[src/rtl/sync_pkt_fifo.sv]
// sync_pkt_fifo: single-clock FIFO with packet commit/discard.
// Words are written speculatively and become visible to the reader only
// when the packet's last word (wlast) is accepted. wdrop rewinds the write
// pointer to the last commit point and discards the partial packet.
//
// Ports:
//   clk, rst (async, active-high), clr (sync clear of pointers/flags)
//   wen/wdata/wlast/wdrop  - write side; wlast commits, wdrop discards
//   ren/rdata              - read side; rdata fall-through or registered
//   near_full_mrgn / near_empty_mrgn - flag thresholds
//   full, empty, near_full, near_empty - combinational from pointers
//   over_flow, under_flow  - registered one-cycle error pulses
//   rcount                 - committed readable word count
module sync_pkt_fifo #(
    parameter int    DSIZE       = 8,
    parameter int    ASIZE       = 4,
    parameter string FALLTHROUGH = "TRUE"
) (
    input  logic             clk,
    input  logic             rst,
    input  logic             clr,
    input  logic             wen,
    input  logic [DSIZE-1:0] wdata,
    input  logic             wlast,
    input  logic             wdrop,
    input  logic             ren,
    input  logic [ASIZE:0]   near_full_mrgn,
    input  logic [ASIZE:0]   near_empty_mrgn,
    output logic [DSIZE-1:0] rdata,
    output logic             full,
    output logic             empty,
    output logic             near_full,
    output logic             near_empty,
    output logic             over_flow,
    output logic             under_flow,
    output logic [ASIZE:0]   rcount
);

    localparam int           DEPTH   = 1 << ASIZE;
    localparam logic [ASIZE:0] DEPTH_W = {1'b1, {ASIZE{1'b0}}};
    localparam logic [ASIZE:0] ONE_W   = {{ASIZE{1'b0}}, 1'b1};
    localparam logic [ASIZE:0] ZERO_W  = {(ASIZE+1){1'b0}};

    logic [DSIZE-1:0] mem [DEPTH];

    logic [ASIZE:0] wptr_q, wptr_d;
    logic [ASIZE:0] cptr_q, cptr_d;
    logic [ASIZE:0] rptr_q, rptr_d;
    logic           over_flow_q, over_flow_d;
    logic           under_flow_q, under_flow_d;

    logic [ASIZE:0] wused;
    logic           wr_acc;
    logic           rd_acc;

    // Derived occupancy, flags and accept strobes from the registered pointers.
    always_comb begin
        wused      = wptr_q - rptr_q;
        rcount     = cptr_q - rptr_q;
        full       = (wused == DEPTH_W);
        empty      = (rcount == ZERO_W);
        near_full  = ((DEPTH_W - wused) <= near_full_mrgn);
        near_empty = (rcount <= near_empty_mrgn);
        wr_acc     = wen && !full && !wdrop && !clr;
        rd_acc     = ren && !empty && !clr;
    end

    // Next-state for pointers and error pulses; clr overrides everything.
    always_comb begin
        wptr_d       = wptr_q;
        cptr_d       = cptr_q;
        rptr_d       = rptr_q;
        over_flow_d  = 1'b0;
        under_flow_d = 1'b0;
        if (clr) begin
            wptr_d = ZERO_W;
            cptr_d = ZERO_W;
            rptr_d = ZERO_W;
        end else begin
            // A drop wins over a same-cycle write, so the word and its wlast are lost.
            if (wdrop) begin
                wptr_d = cptr_q;
            end else if (wr_acc) begin
                wptr_d = wptr_q + ONE_W;
            end else begin
                wptr_d = wptr_q;
            end
            if (wr_acc && wlast) begin
                cptr_d = wptr_q + ONE_W;
            end else begin
                cptr_d = cptr_q;
            end
            if (rd_acc) begin
                rptr_d = rptr_q + ONE_W;
            end else begin
                rptr_d = rptr_q;
            end
            over_flow_d  = wen && full && !wdrop;
            under_flow_d = ren && empty;
        end
    end

    // Pointer and error-pulse registers.
    always_ff @(posedge clk or posedge rst) begin
        if (rst) begin
            wptr_q       <= ZERO_W;
            cptr_q       <= ZERO_W;
            rptr_q       <= ZERO_W;
            over_flow_q  <= 1'b0;
            under_flow_q <= 1'b0;
        end else begin
            wptr_q       <= wptr_d;
            cptr_q       <= cptr_d;
            rptr_q       <= rptr_d;
            over_flow_q  <= over_flow_d;
            under_flow_q <= under_flow_d;
        end
    end

    // Storage array; deliberately not reset or cleared.
    always_ff @(posedge clk) begin
        if (wr_acc) begin
            mem[wptr_q[ASIZE-1:0]] <= wdata;
        end
    end

    assign over_flow  = over_flow_q;
    assign under_flow = under_flow_q;

    generate
        if (FALLTHROUGH == "TRUE") begin : g_ft
            // Head word is presented combinationally; meaningless while empty.
            assign rdata = mem[rptr_q[ASIZE-1:0]];
        end else begin : g_reg
            logic [DSIZE-1:0] rdata_q, rdata_d;

            // Registered read data: load on accepted read, zero on clr, else hold.
            always_comb begin
                rdata_d = rdata_q;
                if (clr) begin
                    rdata_d = {DSIZE{1'b0}};
                end else if (rd_acc) begin
                    rdata_d = mem[rptr_q[ASIZE-1:0]];
                end else begin
                    rdata_d = rdata_q;
                end
            end

            // Read data register.
            always_ff @(posedge clk or posedge rst) begin
                if (rst) begin
                    rdata_q <= {DSIZE{1'b0}};
                end else begin
                    rdata_q <= rdata_d;
                end
            end

            assign rdata = rdata_q;
        end
    endgenerate

endmodule

[config.mk]
export PLATFORM = asap7
export DESIGN_NAME = sync_pkt_fifo
export DESIGN_NICKNAME = d
export VERILOG_FILES = /design/src/rtl/sync_pkt_fifo.sv
export SDC_FILE = /design/constraint.sdc
export NUM_CORES = 1
export LEC_CHECK = 0
export BUFFER_PORTS_ARGS = -buffer_cell BUFx2_ASAP7_75t_R
export CORE_MARGIN = 2
export CORE_UTILIZATION = 35
export CORNER = TC
export DETAILED_ROUTE_END_ITERATION = 8
export PLACE_DENSITY = 0.56
export SETUP_SLACK_MARGIN = 50.0
export SLEW_MARGIN = 20
export SYNTH_ARGS = -nofsm -noshare
export SYNTH_HDL_FRONTEND = slang
export SYNTH_SLANG_ARGS = --single-unit
export TNS_END_PERCENT = 5
[constraint.sdc]
# times in ps, capacitances in fF
create_clock -name clk -period 422 [get_ports clk]
set_input_delay 84.4 -clock clk [delete_from_list [all_inputs] [get_ports clk]]
set_output_delay 84.4 -clock clk [all_outputs]
set_load 10 [all_outputs]
Yosys cells after proc, flatten, opt, wreduce, memory -nomap -nowiden

Memories as Yosys holds them, arrays and structs flattened.
Cells that the tools add are included.

Add/sub/neg operators: 5
$lt $le $gt $ge: 2
Eq/ne operators: 1
Muxes and demuxes: 11
Reduce and logical (&&, ||, !) cells: 17

Operators with widths:

| kind                                                          | count |
|---|---|
| 5-bit two-way mux                                             | 7 |
| 5-bit by 1-bit adder with 5-bit output, second input constant | 2 |
| 5-bit less-or-equal comparator                                | 2 |
| 5-bit subtractor                                              | 2 |
| 1-bit logical AND                                             | 9 |
| 5-bit == test, second input constant                          | 1 |
| 5-bit logical NOT                                             | 1 |
| 5-bit subtractor, first input constant                        | 1 |
| 1-bit logical NOT                                             | 4 |
| 1-bit two-way mux                                             | 4 |
| 2-bit nonzero test                                            | 2 |
| 3-bit nonzero test                                            | 1 |

Flip-flop bits (word level): 17
Bits in writable memories: 128
Bits of input ports: 25
Word-level logic and storage cells: 42
Memories: 1

Memory list:

| name | words | width | read ports | clocked after Yosys merged registers in | write ports | line | text |
|---|---|---|---|---|---|---|---|
| mem  | 16    | 8     | 1          | 0                                       | 1           | 44   | `logic [DSIZE-1:0] mem [DEPTH];` |

Depth between registers and ports, before layout

Gate-level depths: netlist of the first run.

Depth after elaboration: 9
Depth in mapped cells: 14
Mapped depth without buffers: 14

Least setup slack after synthesis of the first run

No wires, ideal clock.

Kind: reg-to-reg
Start: reg rptr_q[0]
End: reg rptr_q[4]
Arrival time: 650.0 ps
Data required time: 399.4 ps
Path slack: -250.6 ps
Cell stages (with the launch flop): 14
Clock period less this slack: 672.6 ps
Cell sequence: DFFASRHQNx1 INVx2 NAND2x1 FAx1 INVx1 FAx1 FAx1 INVx1 AND5x2 OR3x1 OR3x1 OR2x2 XNOR2x2 NOR2x1

Cells in the longest elaborated chain, start to end: 6
Elaborated cells on any way between the ends: 9
Those cells by class: add/sub (2); mux (2); reduce/logical (5)

RTL lines:

| element                         | line | text |
|---|---|---|
| start, declared                 | 48   | `logic [ASIZE:0] rptr_q, rptr_d;` |
| start signal, assigned          | 114  | `rptr_q <= rptr_d;` |
| 5-bit subtractor                | 59   | `rcount = cptr_q - rptr_q;` |
| named net rcount[3]             | 36   | `output logic [ASIZE:0] rcount` |
| 5-bit logical NOT               | 61   | `empty = (rcount == ZERO_W);` |
| named net empty                 | 31   | `output logic empty,` |
| 1-bit logical NOT               | 65   | `rd_acc = ren && !empty && !clr;` |
| 1-bit logical AND (2 in series) | 65   |  |
| 2-bit nonzero test (no line)    | -    |  |

The timed path passes the listed nets, and every way through them passes these cells. The select of a mux whose other input is x is not followed.
A chain may end at the register's enable or synchronous reset.

Worst setup path after layout of the first run

Start: reg rptr_q[1]
End: out near_full

Cells in the longest elaborated chain, start to end: 3

RTL lines:

| element                        | line | text |
|---|---|---|
| 5-bit subtractor               | 58   | `wused = wptr_q - rptr_q;` |
| 5-bit subtractor               | 62   | `near_full = ((DEPTH_W - wused) <= near_full_mrgn);` |
| 5-bit less-or-equal comparator | 62   |  |
| end, declared                  | 32   | `output logic near_full,` |

Every way passes these cells.

==> out/results.ini, run 1 <==
[outcome]
outcome = complete, but fails checks
violations = negative setup slack

[power_and_ir_drop]
p_switching_mw = 0.511
p_comb_frac = 0.391
p_sw_frac = 0.340
design_power_total_mw = 1.50
irDropWorstVdd_v = 0.00278
p_int_mw = 0.994
pwr-share-clk = 0.305
power_leakage_nw = 137
powerDensity_nw_per_um2 = 11200
seqPwrFrac = 0.305

[cells_and_area]
layout-drive-gt1-share = 0.343
final_cell_mix = INVx1, AND3x1, DFFHQNx1, AO21x1, AO21x2
final_common_cell = INVx1
design_area_sq_um = 134
post-route-util = 0.417
finish.net_count = 1042
diodes = 0
syn2layout_area_growth_pct = 16.5
fin_cells = 1159

[logic_synthesis]
ys_seq_area_frac = 0.381
ys_warn_count = 1
synth_top_area_frac = 0.325
synth-seq-cells = 145
ys_types = 40
synth_top_area_cell = DFFHQNx1
async_flop_share = 0.117
synthTopCellsByArea = DFFHQNx1, AND3x1, AO21x1, OA211x2, AO21x2
synthCells = 947
ys.flop_type = DFFHQNx1
syn-cell-area_sq_um = 115
syn_area_per_cell_sq_um = 0.121

[placement]
gp_congestion = 0.554
dpl.hpwl_um = 1730
port_buffers = 43
pre_cts_slack_ps = -18.8
dp_cells = 1111
postPlaceCellArea_sq_um = 121

[global_route]
grt_max_degree = 65
grt-ovfl-total = 0
grt_pass1_vias = 7169
grt_use_total = 0.0659
grt_pass1_wl_um = 4050

[timing]
slew_viol_final = 0
fmaxAchievable_mhz = 2000
worstMarginPinSlew_ps = 173
tns_ps = -926
setup_viol = 17
relSlewSlack = 0.459
finalWorstSetupSlack_ps = -77.6
fin_skew_ps = 5.08
finalCritPeriodShare = 1.18
hold-worst-slack_ps = 17.1
min_period_ps = 500
hold_violations = 0
rsz0062_at_grt = yes

[clocking]
clkSlewWorstSetupHoldPaths_ps = 16
clockBufferDepth = 2
clkLatencyLatePin_ps = 85
holdBufCountCts = 0
cts_tree = done
clock-sinks = 145
ctsHtreeMaxLevel = 4
root_buffer = BUFx4
cts_buffers = 17

[detailed_routing]
via_count = 8461
wire_per_inst_um = 2.33
drt_pre_antenna_iters = 3
first_iter_violations = 148
drc_errors = 0
viasPerCell = 7.30
ant_nets = 0
drt_wl_total_um = 2700

[critical_path]
worstSetupPathType = flop to primary output
cp_data_arrival_time_ps = 415
r2r_cells = 15
crit_path_end_kind = primary output
cp-start-kind = flop
critPathMaxFanout = 6
worstPathRequired_ps = 338

[floorplanning]
ioPinCount = 44
start_util = 0.358
die_area_sq_um = 489
rows = 66
fp.dieW_um = 22.1
core_area_sq_um = 321
die_h_um = 22.1

[worst_hold_path]
hold_path.class = primary input to flop
holdPathStages = 2

[run]
maxCapViolCount = 0

==> cell type report <==
type	count	area, sq um
multi-input cells	580	58.8
repair buffers	103	12.8
fillers	1585	187
well taps	132	3.85
flip-flops and latches	145	43.8
inverters	150	6.68
clock inverters	10	2.38
clock buffers	22	5.00
tie cells	17	0.744
==> power by group through the flow <==
stage	clock (mW)	sequential (mW)	combinational, mW
floorplan	0	0.470	0.416
global placement	0	0.472	0.498
detailed placement	0	0.472	0.499
CTS	0.463	0.459	0.566
global route	0.476	0.459	0.609
finish	0.459	0.458	0.588
==> final timing paths <==
| kind | startpoint | to | slack, ps |
|---|---|---|---|
| worst max-delay path | rptr_q[1] | near_full | -78 |
| worst min-delay path | ren | under_flow | 17 |
| worst max register to register | rptr_q[0] | rptr_q[4] | -27 |
| worst min register to register | mem[13][2] | mem[13][2] | 63 |
| max in group asynchronous | rst | cptr_q[1] | 353 |
| min in group asynchronous | rst | cptr_q[3] | 34 |
==> flip-flops by register name, summed over array words and instances, names as in the netlist <==
signal      count
mem           128
cptr_q          5
rptr_q          5
wptr_q          5
over_flow       1
under_flow      1
==> per-layer routing <==
metal	up-vias	wire length [um]	global-route usage
M2	4711	1170	0.166
M4	52	205	0.0142
M1	3270	-	-
M7	-	0	0
M6	0	0	0
M5	0	42	0.0133
M3	428	1280	0.126
==> cells in the mapped netlist (3+ instances only) <==
cell type and number:
BUFx3 9, OR3x1 23, DFFASRHQNx1 17, INVx1 146, AO21x1 97, BUFx2 49, AND3x1 137, BUFx4f 6
BUFx6f 4, AO21x2 70, NAND2x1 68, AND2x2 14, DFFHQNx1 128, XNOR2x2 14, XNOR2x1 3, BUFx12f 3
AND4x1 10, NAND2x2 9, MAJx2 8, INVx2 3, FAx1 3, OA211x2 64, NOR2x1 21, OR2x2 4
AOI21x1 3, OAI21x1 3, OA21x2 11
==> worst max-delay path, cell delays in order, from the launching register on <==
cell	delay, ps
DFFASRHQNx1	77
BUFx6f	32
INVx4	8
AOI22x1	20
NOR2x1	25
XNOR2x1	28
XNOR2x2	38
MAJx2	25
MAJx2	25
MAJx2	27
BUFx6f	23
==> cell families (layout without fill, tap and decap cells) <==
kind of cell	Yosys count	in the layout	synth area share
AO/OA/AOI/OAI	259	259	0.232
XOR/XNOR	19	19	0.0269
adder cells (fa/ha/maj)	11	11	0.0145
buffers and inverters	221	285	0.114
flip-flops	145	145	0.381
other	1	17	0.000380
AND/OR/NAND/NOR	291	291	0.232
==> timing repair <==
action / CTS / global route
resized for setup: 93 / 19
pin swaps: 38 / 110
gates cloned: 6 / 2
setup buffers: 4 / 4
setup endpoints to repair: 151 / 161
(Power assumes the default switching activity.)
==> run 2, diff against run 1 <==
==> constraint.sdc (replaced) <==
# times in ps, capacitances in fF
create_clock -name clk -period 410 [get_ports clk]
set_input_delay 82 -clock clk [delete_from_list [all_inputs] [get_ports clk]]
set_output_delay 82 -clock clk [all_outputs]
set_load 10 [all_outputs]
==> out/results.ini, run 2 (synthesis gave the netlist of run 1 again) <==
[global_route]
grt-ovfl-total = 0  ; unchanged
grt_use_total = 0.0684  ; was 0.0659
grt_pass1_vias = 7302  ; was 7169
grt_max_degree = 57  ; was 65
grt_pass1_wl_um = 4170  ; was 4050 um

[floorplanning]
die_h_um = 22.1  ; unchanged
die_area_sq_um = 489  ; unchanged
fp.dieW_um = 22.1  ; unchanged
start_util = 0.358  ; unchanged
core_area_sq_um = 321  ; unchanged
ioPinCount = 44  ; unchanged
rows = 66  ; unchanged

[power_and_ir_drop]
power_leakage_nw = 132  ; was 137 nW
powerDensity_nw_per_um2 = 11500  ; was 11200 nW/um^2
irDropWorstVdd_v = 0.00403  ; was 0.00278 V

[critical_path]
worstSetupPathType = flop to primary output  ; unchanged
rr_endpoint = rptr_q[4]  ; unchanged
crit_path_end_kind = primary output  ; unchanged
worst_path_most_repeated_cell = FAx1  ; was MAJx2
cp_cell_sequence = INVx2 -> NAND2x2 -> FAx1 -> INVx1 -> FAx1 -> FAx1 -> INVx1 -> AND5x2 -> BUFx3 -> BUFx6f  ; was BUFx6f -> INVx4 -> AOI22x1 -> NOR2x1 -> XNOR2x1 -> XNOR2x2 -> MAJx2 -> MAJx2 -> MAJx2 -> BUFx6f
worstPathRequired_ps = 328  ; was 338 ps
crit_slowest_cell = FAx1  ; was DFFASRHQNx1
r2r_slack_ps = -22  ; was -27 ps
r2r_start = rptr_q[0]  ; unchanged
cp-start-kind = flop  ; unchanged
r2r_cells = 14  ; was 15
cp_data_arrival_time_ps = 426  ; was 415 ps
critPathMaxFanout = 2  ; was 6
max_stage_delay_ps = 67  ; was 77 ps

[cells_and_area]
layout-drive-gt1-share = 0.338  ; was 0.343
design_area_sq_um = 131  ; was 134 sq um
seq_area_sq_um = 43.8  ; unchanged
finish.net_count = 1040  ; was 1042
largest_register_ffs = 128  ; unchanged
final_cell_mix = INVx1, AND3x1, DFFHQNx1, AO21x1, AO21x2  ; unchanged
multi_input_area_sq_um = 58.7  ; was 58.8 sq um
syn2layout_area_growth_pct = 13.9  ; was 16.5%
final_common_cell = INVx1  ; unchanged
diodes = 0  ; unchanged
fillers = 1568  ; was 1585

[worst_hold_path]
min_from = ren  ; unchanged
hold_path.class = primary input to flop  ; unchanged
min_to = under_flow  ; unchanged
holdPathStages = 2  ; unchanged

[timing]
rsz0062_at_grt = yes  ; unchanged
hold-worst-slack_ps = 14.2  ; was 17.1 ps
finalWorstSetupSlack_ps = -98.4  ; was -77.6 ps
slew_viol_final = 0  ; unchanged
min_period_ps = 508
relSlewSlack = 0.501  ; was 0.459
worstMarginPinSlew_ps = 160  ; was 173 ps
fin_skew_ps = 5.50  ; was 5.08 ps
fmaxAchievable_mhz = 1970
finalCritPeriodShare = 1.24
hold_violations = 0  ; unchanged
setup_viol = 17  ; unchanged
tns_ps = -1140  ; was -926 ps

[outcome]
outcome = complete, but fails checks  ; unchanged
violations = negative setup slack  ; unchanged

[detailed_routing]
wire_per_inst_um = 2.40  ; was 2.33 um
via_count = 8459  ; was 8461
drc_errors = 0  ; unchanged
viasPerCell = 7.31  ; was 7.30
drt_pre_antenna_iters = 4  ; was 3
ant_nets = 0  ; unchanged
dr_wl_m4_um = 221  ; was 205 um
first_iter_violations = 176  ; was 148
wl_m3_um = 1300  ; was 1280 um
wl_m2_um = 1190  ; was 1170 um
drt_wl_total_um = 2780  ; was 2700 um

[clocking]
clkSlewWorstSetupHoldPaths_ps = 16  ; about the same
ctsHtreeMaxLevel = 4  ; unchanged
cts_buffers = 17  ; unchanged
clkLatencyLatePin_ps = 85  ; about the same
clockBufferDepth = 2  ; unchanged
holdBufCountCts = 0  ; unchanged
clock-sinks = 145  ; unchanged
cts_tree = done  ; unchanged
root_buffer = BUFx4  ; unchanged

[placement]
dpl.hpwl_um = 1780  ; was 1730 um
postPlaceCellArea_sq_um = 122  ; was 121 sq um
gp_congestion = 0.543  ; was 0.554
port_buffers = 43  ; unchanged

[run]
maxCapViolCount = 0  ; unchanged

[run 2: cell count changes in the layout (fill, tap and decap cells not counted), sizes merged]
cell	previous run	this run
CKINVDC	6	1
INV	154	156
BUF	125	126
[run 2: layout make-up]
class,count,area share
Clock buffer,25,0.0402
Clock inverter,7,0.00657
Inverter,150,0.0510
Multi-Input combinational cell,580,0.448
Sequential cell,145,0.334
Tap cell,132,0.0294
Tie cell,17,0.00568
Timing Repair Buffer,101,0.0851
[run 2: power breakdown]
group          switching [mW]  internal [mW]
clock                   0.181          0.276
combinational           0.310          0.268
sequential             0.0162          0.455
total                   0.508          0.999
[run 2: worst max path at each step]
stage / from / end / slack, ps
floorplan: rptr_q[0] / rptr_q[4] / -263
global placement: rptr_q[0] / rptr_q[4] / -26
detailed placement: rptr_q[0] / rptr_q[4] / -32
CTS: rptr_q[0] / empty / -110
global route: rptr_q[0] / empty / -120
finish: rptr_q[0] / empty / -98
[run 2: per-stage QoR]
| step | total power, mW | cells | setup slack, ps | utilization |
|---|---|---|---|---|
| floorplan | 0.912 | 963 | -263 | - |
| global placement | 1.01 | 1121 | -25.8 | 0.379 |
| detailed placement | 1.01 | 1121 | -32.3 | 0.379 |
| CTS | 1.50 | 1156 | -110 | 0.405 |
| global route | 1.55 | 1157 | -120 | 0.408 |
| finish | 1.51 | 1157 | -98.4 | 0.408 |
[run 2: critical path: cells and delay by family, from the launching register on]
family        cells  cell delay, ps
simple gates      2              55
buf+inv           5             102
flops             1              65
fa+ha+maj         3             117
[run 2: what timing repair did]
| action | 4_1_cts | 5_1_grt |
|---|---|---|
| pin swaps | 101 | 57 |
| gates resized for setup | 62 | 13 |
| setup buffers | 2 | 1 |
| endpoints found under the setup margin | 161 | 161 |
| cloned | 1 | 0 |
[run 2: routing by layer]
layer / part of all wire / GRT usage / up-vias
M1: - / - / 3265
M2: 0.43 / 0.168 / 4649
M3: 0.47 / 0.133 / 475
M4: 0.080 / 0.0164 / 70
M5: 0.024 / 0.0153 / 0
M6: 0 / 0 / 0
M7: 0 / 0 / -
==> run 3, diff against run 2 <==
--- a/config.mk
+++ b/config.mk
@@ -7,12 +7,12 @@
 export LEC_CHECK = 0
 export BUFFER_PORTS_ARGS = -buffer_cell BUFx2_ASAP7_75t_R
 export CORE_MARGIN = 2
-export CORE_UTILIZATION = 35
+export CORE_UTILIZATION = 45
 export CORNER = TC
 export DETAILED_ROUTE_END_ITERATION = 8
-export PLACE_DENSITY = 0.56
+export PLACE_DENSITY = 0.68
 export SETUP_SLACK_MARGIN = 50.0
-export SLEW_MARGIN = 20
+export SLEW_MARGIN = 10
 export SYNTH_ARGS = -nofsm -noshare
 export SYNTH_HDL_FRONTEND = slang
 export SYNTH_SLANG_ARGS = --single-unit
==> constraint.sdc (replaced) <==
# times in ps, capacitances in fF
create_clock -name clk -period 453 [get_ports clk]
set_input_delay 90.6 -clock clk [delete_from_list [all_inputs] [get_ports clk]]
set_output_delay 90.6 -clock clk [all_outputs]
set_load 10 [all_outputs]
==> out/results.ini, run 3 (synthesis gave the netlist of run 1 again) <==
[outcome]
outcome = complete, but fails checks  ; unchanged
violations = negative setup slack  ; unchanged

[cells_and_area]
fillers = 1247  ; was 1568
design_area_sq_um = 131  ; about the same
final_cell_mix = INVx1, AND3x1, DFFHQNx1, AO21x1, AO21x2  ; unchanged
largest_register_ffs = 128  ; unchanged
diodes = 0  ; unchanged
final_common_cell = INVx1  ; unchanged
finish.net_count = 1034  ; was 1040
layout-drive-gt1-share = 0.339  ; was 0.338
fin_cells = 1135  ; was 1157
syn2layout_area_growth_pct = 14.3  ; was 13.9%

[clocking]
clock-sinks = 145  ; unchanged
clkSlewWorstSetupHoldPaths_ps = 17  ; was 16 ps
root_buffer = BUFx4  ; unchanged
clkLatencyLatePin_ps = 86  ; was 85 ps
cts_buffers = 17  ; unchanged
clockBufferDepth = 2  ; unchanged
ctsHtreeMaxLevel = 4  ; unchanged
cts_tree = done  ; unchanged

[timing]
min_period_ps = 515
rsz0062_at_grt = yes  ; unchanged
finalCritPeriodShare = 1.14
finalWorstSetupSlack_ps = -61.8  ; was -98.4 ps
hold_violations = 0  ; unchanged
relSlewSlack = 0.518  ; was 0.501
fmaxAchievable_mhz = 1940
setup_viol = 15  ; was 17
worstMarginPinSlew_ps = 154  ; was 160 ps
slew_viol_final = 0  ; unchanged
fin_skew_ps = 5.02  ; was 5.50 ps

[critical_path]
cp_data_arrival_time_ps = 424  ; was 426 ps
worstPathRequired_ps = 362  ; was 328 ps
cp_cell_sequence = INVx2 -> NAND2x2 -> FAx1 -> INVx1 -> FAx1 -> FAx1 -> INVx1 -> MAJx2 -> MAJx2 -> BUFx6f  ; was INVx2 -> NAND2x2 -> FAx1 -> INVx1 -> FAx1 -> FAx1 -> INVx1 -> AND5x2 -> BUFx3 -> BUFx6f
crit_path_end_kind = primary output  ; unchanged
worstSetupPathType = flop to primary output  ; unchanged
max_stage_delay_ps = 66  ; was 67 ps
r2r_cells = 14  ; unchanged
crit_slowest_cell = FAx1  ; unchanged
critPathMaxFanout = 2  ; unchanged
cp-start-kind = flop  ; unchanged
cp_num_cells = 10  ; unchanged
worst_path_most_repeated_cell = FAx1  ; unchanged
critical-path-top-delay-family = adder cells  ; unchanged
cp_num_buf_inv = 4  ; was 5

[detailed_routing]
via_count = 8492  ; was 8459
drt_pre_antenna_iters = 4  ; unchanged
dr_wl_m4_um = 238  ; was 221 um
first_iter_violations = 272  ; was 176
ant_nets = 0  ; unchanged
wl_m2_um = 1020  ; was 1190 um
top_layer_used = M5  ; unchanged
drt_wl_total_um = 2670  ; was 2780 um
wl_m3_um = 1350  ; was 1300 um
drc_errors = 0  ; unchanged
wire_per_inst_um = 2.36  ; was 2.40 um
viasPerCell = 7.48  ; was 7.31

[power_and_ir_drop]
irDropWorstVdd_v = 0.00470  ; was 0.00403 V
power_leakage_nw = 131  ; was 132 nW
powerDensity_nw_per_um2 = 10300  ; was 11500 nW/um^2

[floorplanning]
start_util = 0.461  ; was 0.358
rows = 58  ; was 66
ioPinCount = 44  ; unchanged
die_area_sq_um = 399  ; was 489 sq um
core_area_sq_um = 249  ; was 321 sq um
die_h_um = 20.0  ; was 22.1 um
fp.dieW_um = 20.0  ; was 22.1 um

[worst_hold_path]
hold_path.class = primary input to flop  ; unchanged
holdPathStages = 2  ; unchanged

[placement]
dp_cells = 1080  ; was 1121
port_buffers = 43  ; unchanged
gp_congestion = 0.557  ; was 0.543
dpl.hpwl_um = 1650  ; was 1780 um
postPlaceCellArea_sq_um = 119  ; was 122 sq um

[run]
maxCapViolCount = 0  ; unchanged

[global_route]
grt_max_degree = 68  ; was 57
grt_pass1_vias = 7297  ; was 7302
grt_pass1_wl_um = 3930  ; was 4170 um
grt-ovfl-total = 0  ; unchanged
grt_use_total = 0.0757  ; was 0.0684

run 3: cell count changes in the layout (fill, tap and decap cells not counted), sizes merged:
cell | before | now
BUF | 126 | 114
CKINVDC | 1 | 6
INV | 156 | 157
run 3: area by class of cell:
type,instances,area [sq um],area share
inverter,150,6.66,0.0507
timing repair buffer,95,11.5,0.0872
clock inverter,13,2.67,0.0203
tap,116,3.38,0.0257
clock buffer,19,3.69,0.0281
sequential,145,43.8,0.333
multi-input combinational,580,59.0,0.449
tie,17,0.744,0.00566
run 3: report_power, final:
| group | internal, mW | switching [mW] | total [mW] | leakage (nW) |
|---|---|---|---|---|
| Sequential | 0.411 | 0.0155 | 0.427 | 30.7 |
| Combinational | 0.268 | 0.289 | 0.558 | 92.6 |
| Clock | 0.187 | 0.180 | 0.367 | 7.24 |
| Total | 0.866 | 0.485 | 1.35 | 131 |
run 3: final timing paths:
path	start	endpoint	slack (ps)
min	ren	under_flow	21
min reg2reg	mem[13][1]	mem[13][1]	64
max reg2reg	rptr_q[0]	rptr_q[4]	-7
max in group asynchronous	rst	wptr_q[2]	377
min in group asynchronous	rst	under_flow	38
max	rptr_q[0]	near_empty	-62
run 3: routing by layer:
metal | global-route usage | vias up
M4 | 0.0203 | 64
M5 | 0.0183 | 0
M3 | 0.151 | 520
M6 | 0 | 0
M1 | - | 3252
M2 | 0.178 | 4656
M7 | 0 | -
run 3: timing repair:
item | 4_1_cts | 5_1_grt
pin swaps | 30 | 124
gates resized for setup | 26 | 83
setup buffers | 4 | 12
setup endpoints to repair | 105 | 146
hold buffers | 0 | 0
gates cloned | 0 | 7
run 3: per-stage QoR:
stage	power (mW)	utilization	hold slack [ps]	setup TNS, ps	setup slack [ps]
2_1_floorplan	0.825	-	63.3	-1399	-220
3_3_place_gp	0.892	0.475	64.5	0	10.2
3_5_place_dp	0.893	0.475	65.0	0	2.46
4_1_cts	1.27	0.505	19.9	-676	-66.8
5_1_grt	1.38	0.527	16.8	-645	-77.5
6_report	1.35	0.527	21.2	-471	-61.8
